## src/rtl/spi_slave_gen.sv

```systemverilog
// SPI slave frame engine: collects a W-bit command/payload frame on MOSI,
// tracks the read-address / read-data pairing, and serialises memory read
// data on MISO once the memory side supplies it.
//
// Handshake: tx_valid/tx_data is sampled only while a READ_DATA frame has been
// fully received and no shift-out has started yet; the first edge with
// tx_valid=1 in that window latches tx_data (an implicit ready), every other
// tx_valid is ignored. rx_valid is a one-cycle strobe with no back-pressure.
module spi_slave_gen #(
  parameter int MEM_DEPTH = 256,
  parameter bit LSB_FIRST = 1'b0
) (
  input  logic                           clk,
  input  logic                           rst_n,
  input  logic                           SS_n,
  input  logic                           MOSI,
  input  logic                           tx_valid,
  input  logic [$clog2(MEM_DEPTH)-1:0]   tx_data,
  output logic                           MISO,
  output logic                           rx_valid,
  output logic [$clog2(MEM_DEPTH)+1:0]   rx_data,
  output logic                           busy,
  output logic                           frame_err
);

  localparam int ADDR_SIZE = $clog2(MEM_DEPTH);
  localparam int W         = ADDR_SIZE + 2;
  localparam int CW        = $clog2(W + 1);
  localparam int TW        = $clog2(ADDR_SIZE + 1);

  localparam logic [CW-1:0] W_CNT    = CW'(W);
  localparam logic [CW-1:0] LAST_CNT = CW'(W - 1);
  localparam logic [TW-1:0] TX_LAST  = TW'(ADDR_SIZE - 1);

  typedef enum logic [2:0] {
    IDLE      = 3'd0,
    CHK_CMD   = 3'd1,
    WRITE     = 3'd2,
    READ_ADD  = 3'd3,
    READ_DATA = 3'd4
  } state_t;

  state_t                 state_q, state_d;
  logic [CW-1:0]          bit_cnt_q;
  logic [W-1:0]           rx_buf_q;
  logic [W-1:0]           rx_next;
  logic                   rd_addr_seen_q;
  logic [ADDR_SIZE-1:0]   tx_sh_q;
  logic [TW-1:0]          tx_cnt_q;
  logic                   shifting_q;
  logic                   tx_done_q;
  logic                   take_bit;
  logic                   tx_take;

  assign take_bit = !SS_n && (state_q != IDLE) && (bit_cnt_q != W_CNT);
  assign tx_take  = !SS_n && (state_q == READ_DATA) && (bit_cnt_q == W_CNT) &&
                    !shifting_q && !tx_done_q && tx_valid;
  assign busy     = (state_q != IDLE);
  assign MISO     = shifting_q & (LSB_FIRST ? tx_sh_q[0] : tx_sh_q[ADDR_SIZE-1]);

  // State register.
  always_ff @(posedge clk or negedge rst_n) begin
    if (!rst_n) state_q <= IDLE;
    else        state_q <= state_d;
  end

  // Next-state: SS_n high always ends the frame; the command bit picks the path.
  always_comb begin
    state_d = state_q;
    case (state_q)
      IDLE:    if (!SS_n) state_d = CHK_CMD;
      CHK_CMD: begin
        if (SS_n)                state_d = IDLE;
        else if (!MOSI)          state_d = WRITE;
        else if (rd_addr_seen_q) state_d = READ_DATA;
        else                     state_d = READ_ADD;
      end
      WRITE, READ_ADD, READ_DATA: if (SS_n) state_d = IDLE;
      default: state_d = IDLE;
    endcase
  end

  // Place the incoming bit: command bits fill the top, payload fills per bit order.
  always_comb begin
    int k;
    int idx;
    rx_next = rx_buf_q;
    k = int'(bit_cnt_q) + 1;
    if (k == 1)          idx = W - 1;
    else if (k == 2)     idx = W - 2;
    else if (LSB_FIRST)  idx = k - 3;
    else                 idx = W - k;
    for (int i = 0; i < W; i++) begin
      if (i == idx) rx_next[i] = MOSI;
    end
  end

  // Frame capture, read-pairing flag, shift-out and abort detection.
  always_ff @(posedge clk or negedge rst_n) begin
    if (!rst_n) begin
      bit_cnt_q      <= '0;
      rx_buf_q       <= '0;
      rx_data        <= '0;
      rx_valid       <= 1'b0;
      frame_err      <= 1'b0;
      rd_addr_seen_q <= 1'b0;
      tx_sh_q        <= '0;
      tx_cnt_q       <= '0;
      shifting_q     <= 1'b0;
      tx_done_q      <= 1'b0;
    end else begin
      rx_valid  <= 1'b0;
      frame_err <= 1'b0;
      if (SS_n) begin
        if (state_q != IDLE) begin
          frame_err <= (bit_cnt_q != W_CNT) || ((state_q == READ_DATA) && !tx_done_q);
        end
        bit_cnt_q  <= '0;
        rx_buf_q   <= '0;
        tx_sh_q    <= '0;
        tx_cnt_q   <= '0;
        shifting_q <= 1'b0;
        tx_done_q  <= 1'b0;
      end else begin
        if (take_bit) begin
          rx_buf_q  <= rx_next;
          bit_cnt_q <= bit_cnt_q + 1'b1;
          if (bit_cnt_q == LAST_CNT) begin
            rx_data  <= rx_next;
            rx_valid <= 1'b1;
            if (state_q == READ_ADD)  rd_addr_seen_q <= 1'b1;
            if (state_q == READ_DATA) rd_addr_seen_q <= 1'b0;
          end
        end
        if (tx_take) begin
          tx_sh_q    <= tx_data;
          tx_cnt_q   <= '0;
          shifting_q <= 1'b1;
        end else if (shifting_q) begin
          tx_sh_q  <= LSB_FIRST ? (tx_sh_q >> 1) : (tx_sh_q << 1);
          tx_cnt_q <= tx_cnt_q + 1'b1;
          if (tx_cnt_q == TX_LAST) begin
            shifting_q <= 1'b0;
            tx_done_q  <= 1'b1;
          end
        end
      end
    end
  end

endmodule

```

## config.mk

```make
export PLATFORM = asap7
export DESIGN_NAME = spi_slave_gen
export DESIGN_NICKNAME = d
export VERILOG_FILES = /design/src/rtl/spi_slave_gen.sv
export SDC_FILE = /design/constraint.sdc
export NUM_CORES = 1
export LEC_CHECK = 0
export ABC_AREA = 1
export BUFFER_PORTS_ARGS = -buffer_cell BUFx4_ASAP7_75t_R
export CAP_MARGIN = 10
export CORE_ASPECT_RATIO = 1.4
export CORE_MARGIN = 0.75
export CORE_UTILIZATION = 50
export CORNER = BC
export CTS_CLUSTER_SIZE = 20
export DETAILED_ROUTE_END_ITERATION = 8
export GPL_TIMING_DRIVEN = 0
export HOLD_SLACK_MARGIN = 15.0
export PLACE_DENSITY = 0.79
export SETUP_SLACK_MARGIN = 10.0
export SYNTH_ARGS = -nofsm -noshare
export SYNTH_HDL_FRONTEND = slang
export SYNTH_SLANG_ARGS = --single-unit
```

## constraint.sdc

```tcl
# times in ps, capacitances in fF
create_clock -name clk -period 200 [get_ports clk]
set_input_delay 10 -clock clk [delete_from_list [all_inputs] [get_ports clk]]
set_output_delay 10 -clock clk [all_outputs]
set_load 1 [all_outputs]
```

==> metrics.cfg <==
[setup_path]
crit_top_cell=BUFx3
crit_chain=NAND2x2 -> NOR2x2 -> NAND2x2 -> BUFx3 -> OAI21x1 -> BUFx3 -> BUFx3 -> OAI22x1
end_kind=flop
worstSetupPathType=reg -> reg
slowest_stage=DFFASRHQNx1
critPathMaxFanout=4
reg2regPathDepth=8
cp.arrival_ps=214
max_stage_delay_ps=53
cp.required_ps=227
worstSetupStartpointType=flop

[floorplanning]
die_x_um=8.75
die_area_sq_um=102
pin_count=27
rows=37
die-height_um=11.6
fp.coreArea_sq_um=72.3
initial_core_util=0.509

[sta]
tightest_slew_ps=146
period_minus_slack_ps=187
setup_slack_ps=13.4
hold_violations=0
relSlewSlack=0.545
drv_slew=0
rsz0062_at_grt=yes
clock_skew_ps=3.51
whs_ps=19.6
setup_viol=0
setup_tns_ps=0
fmax_mhz=5360
finalCritPeriodShare=0.933

[placed_design]
portBuffers=24
place_ws_ps=-13.6
globalplace.congestion=0.547
dp.final_hpwl_um=427

[route]
wl_per_cell_um=1.36
first_pass_iters=2
vias_per_cell=5.47
antenna_left=0
drt-initial-drc-count=58
via_count=2509
routed_wl_um=622
post-route-drc-count=0

[cts]
cts_tree=done
clkLatencyLatePin_ps=40
clk_path_buf_depth=2
cts_buffers=5
htreeDepth=2
cts-root-buf=BUFx2
clk_pin_slew_ps=27
cts_sinks=43

[synthesis]
synth_cells=259
synth_area_sq_um=36.8
synth_warnings=1
ys_seq_elements=43
syn_area_per_cell_sq_um=0.142
synth-seq-area-share=0.443
ys_types=27

[cells_and_area]
multiInputGateArea_sq_um=17.9
register_area_sq_um=16.3
diodes=0
drive_above_1_share=0.317
nNetsFinal=397
fillers=411
syn2layout_area_growth_pct=31.9

[global_route]
grt_max_degree=44
overflow=0
grt_pass1_wl_um=1050
grt_pass1_vias=2465
track_usage=0.0802

[min_path]
hold_path_class=in -> async

[power_and_ir_drop]
cellLeakagePower_nw=24.7
worst_ir_drop_vdd_mv=5.29
p_per_area_nw_per_um2=21200

[flow_run]
maxCapViolCount=0

[status]
status=completed

-- routing by layer --
| metal | routed length, um | global-route usage |
|---|---|---|
| M4 | 30 | 0.0226 |
| M6 | 0 | 0 |
| M2 | 217 | 0.156 |
| M7 | 0 | 0 |
| M5 | 14 | 0.0250 |
| M3 | 359 | 0.185 |
-- cells in the mapped netlist (all sizes together) --
cell type / number / area [sq um]
AND2: 3 / 0.262
AND3: 5 / 0.437
AO21: 13 / 1.14
AO22: 2 / 0.262
AO32: 1 / 0.117
AOI21: 22 / 2.57
AOI22: 1 / 0.146
BUF: 7 / 0.671
DFFASRHQN: 43 / 16.3
INV: 39 / 1.90
NAND2: 43 / 4.11
NAND3: 7 / 1.12
NOR2: 46 / 4.37
NOR3: 1 / 0.160
OA21: 5 / 0.510
OAI21: 8 / 0.933
OAI22: 9 / 1.31
OR4: 1 / 0.102
TIEHI: 1 / 0.0437
XOR2: 2 / 0.321
-- final timing paths --
path | to | slack [ps] | from
worst max-delay path | tx_sh_q[0]$_DFFE_PN0P_ | 13 | state_q[0]$_DFFE_PN0P_
worst min register to register | rx_buf_q[7]$_DFFE_PN0P_ | 39 | rx_buf_q[7]$_DFFE_PN0P_
max in group asynchronous | tx_sh_q[5]$_DFFE_PN0P_ | 148 | rst_n
worst min-delay path | rx_data[8]$_DFFE_PN0P_ | 20 | rst_n
worst max register to register | tx_sh_q[0]$_DFFE_PN0P_ | 13 | state_q[0]$_DFFE_PN0P_
min in group clk | rx_buf_q[1]$_DFFE_PN0P_ | 21 | MOSI
-- cell families (layout without fill, tap and decap cells) --
group                     count (synthesis)  count (layout)  synth area share
other                                     1              43           0.00119
xor gates and xnor gates                  2               2           0.00872
AOI/OAI and AO/OA                        61              61             0.190
DFF                                      43              43             0.443
buffers and inverters                    46             130            0.0698
and+or+nand+nor                         106             106             0.287
-- cell usage in the layout, fill, tap and decap left out, types with 2 or more instances in the layout --
cell type and instances:
AND2x2 3, AND3x1 5, AO21x1 13, AO22x1 2, AOI21x1 22, BUFx2 40, BUFx3 18, BUFx4 24
BUFx6f 6, BUFx8 2, DFFASRHQNx1 43, INVx1 31, INVx2 4, INVx5 2, NAND2x1 37, NAND2x2 6
NAND3x1 7, NOR2x1 39, NOR2x2 7, OA21x2 5, OAI21x1 8, OAI22x1 9, TIEHIx1 43, XOR2x2 2
-- critical path: cells and delay by family (launching register included) --
family	cells	cell delay [ps]
AO/OA/AOI/OAI	2	18
flip-flops	1	53
AND/OR/NAND/NOR	3	49
buffers and inverters	3	51
-- through the flow --
stage / total power [mW] / instance area (sq um) / std cells / util
6_report: 1.03 / 48.5 / 459 / 0.671
5_1_grt: 1.07 / 48.5 / 459 / 0.671
4_1_cts: 1.02 / 47.6 / 449 / 0.658
3_5_place_dp: 0.789 / 43.2 / 399 / 0.598
3_3_place_gp: 0.786 / 43.2 / 399 / 0.598
2_1_floorplan: 0.706 / 38.6 / 301 / -
-- registers in the layout (all words and copies together), names as in the netlist, 3 cells and up --
name       cells
rx_data       10
rx_buf_q       9
tx_sh_q        8
bit_cnt_q      4
tx_cnt_q       4
state_q        3
-- area by class of cell --
cell class / instances / share of cell area
multi-input combinational: 169 / 0.370
sequential: 43 / 0.336
timing repair buffer: 76 / 0.139
tap: 74 / 0.0445
inverter: 39 / 0.0403
tie: 43 / 0.0388
clock buffer: 8 / 0.0162
buffer: 7 / 0.0150
-- power breakdown --
group / internal, mW / switching (mW) / total, mW
clock network: 0.0850 / 0.101 / 0.186
logic: 0.215 / 0.298 / 0.512
registers: 0.293 / 0.0362 / 0.330
total: 0.593 / 0.435 / 1.03
-- what timing repair did --
action                                  CTS  global route
gates resized for setup                   4             3
pin swaps                                 2             5
hold buffers                             29             3
endpoints found under the hold margin    76             3
endpoints found under the setup margin   22            19
setup buffers                            13             7
(Power assumes the default switching activity.)
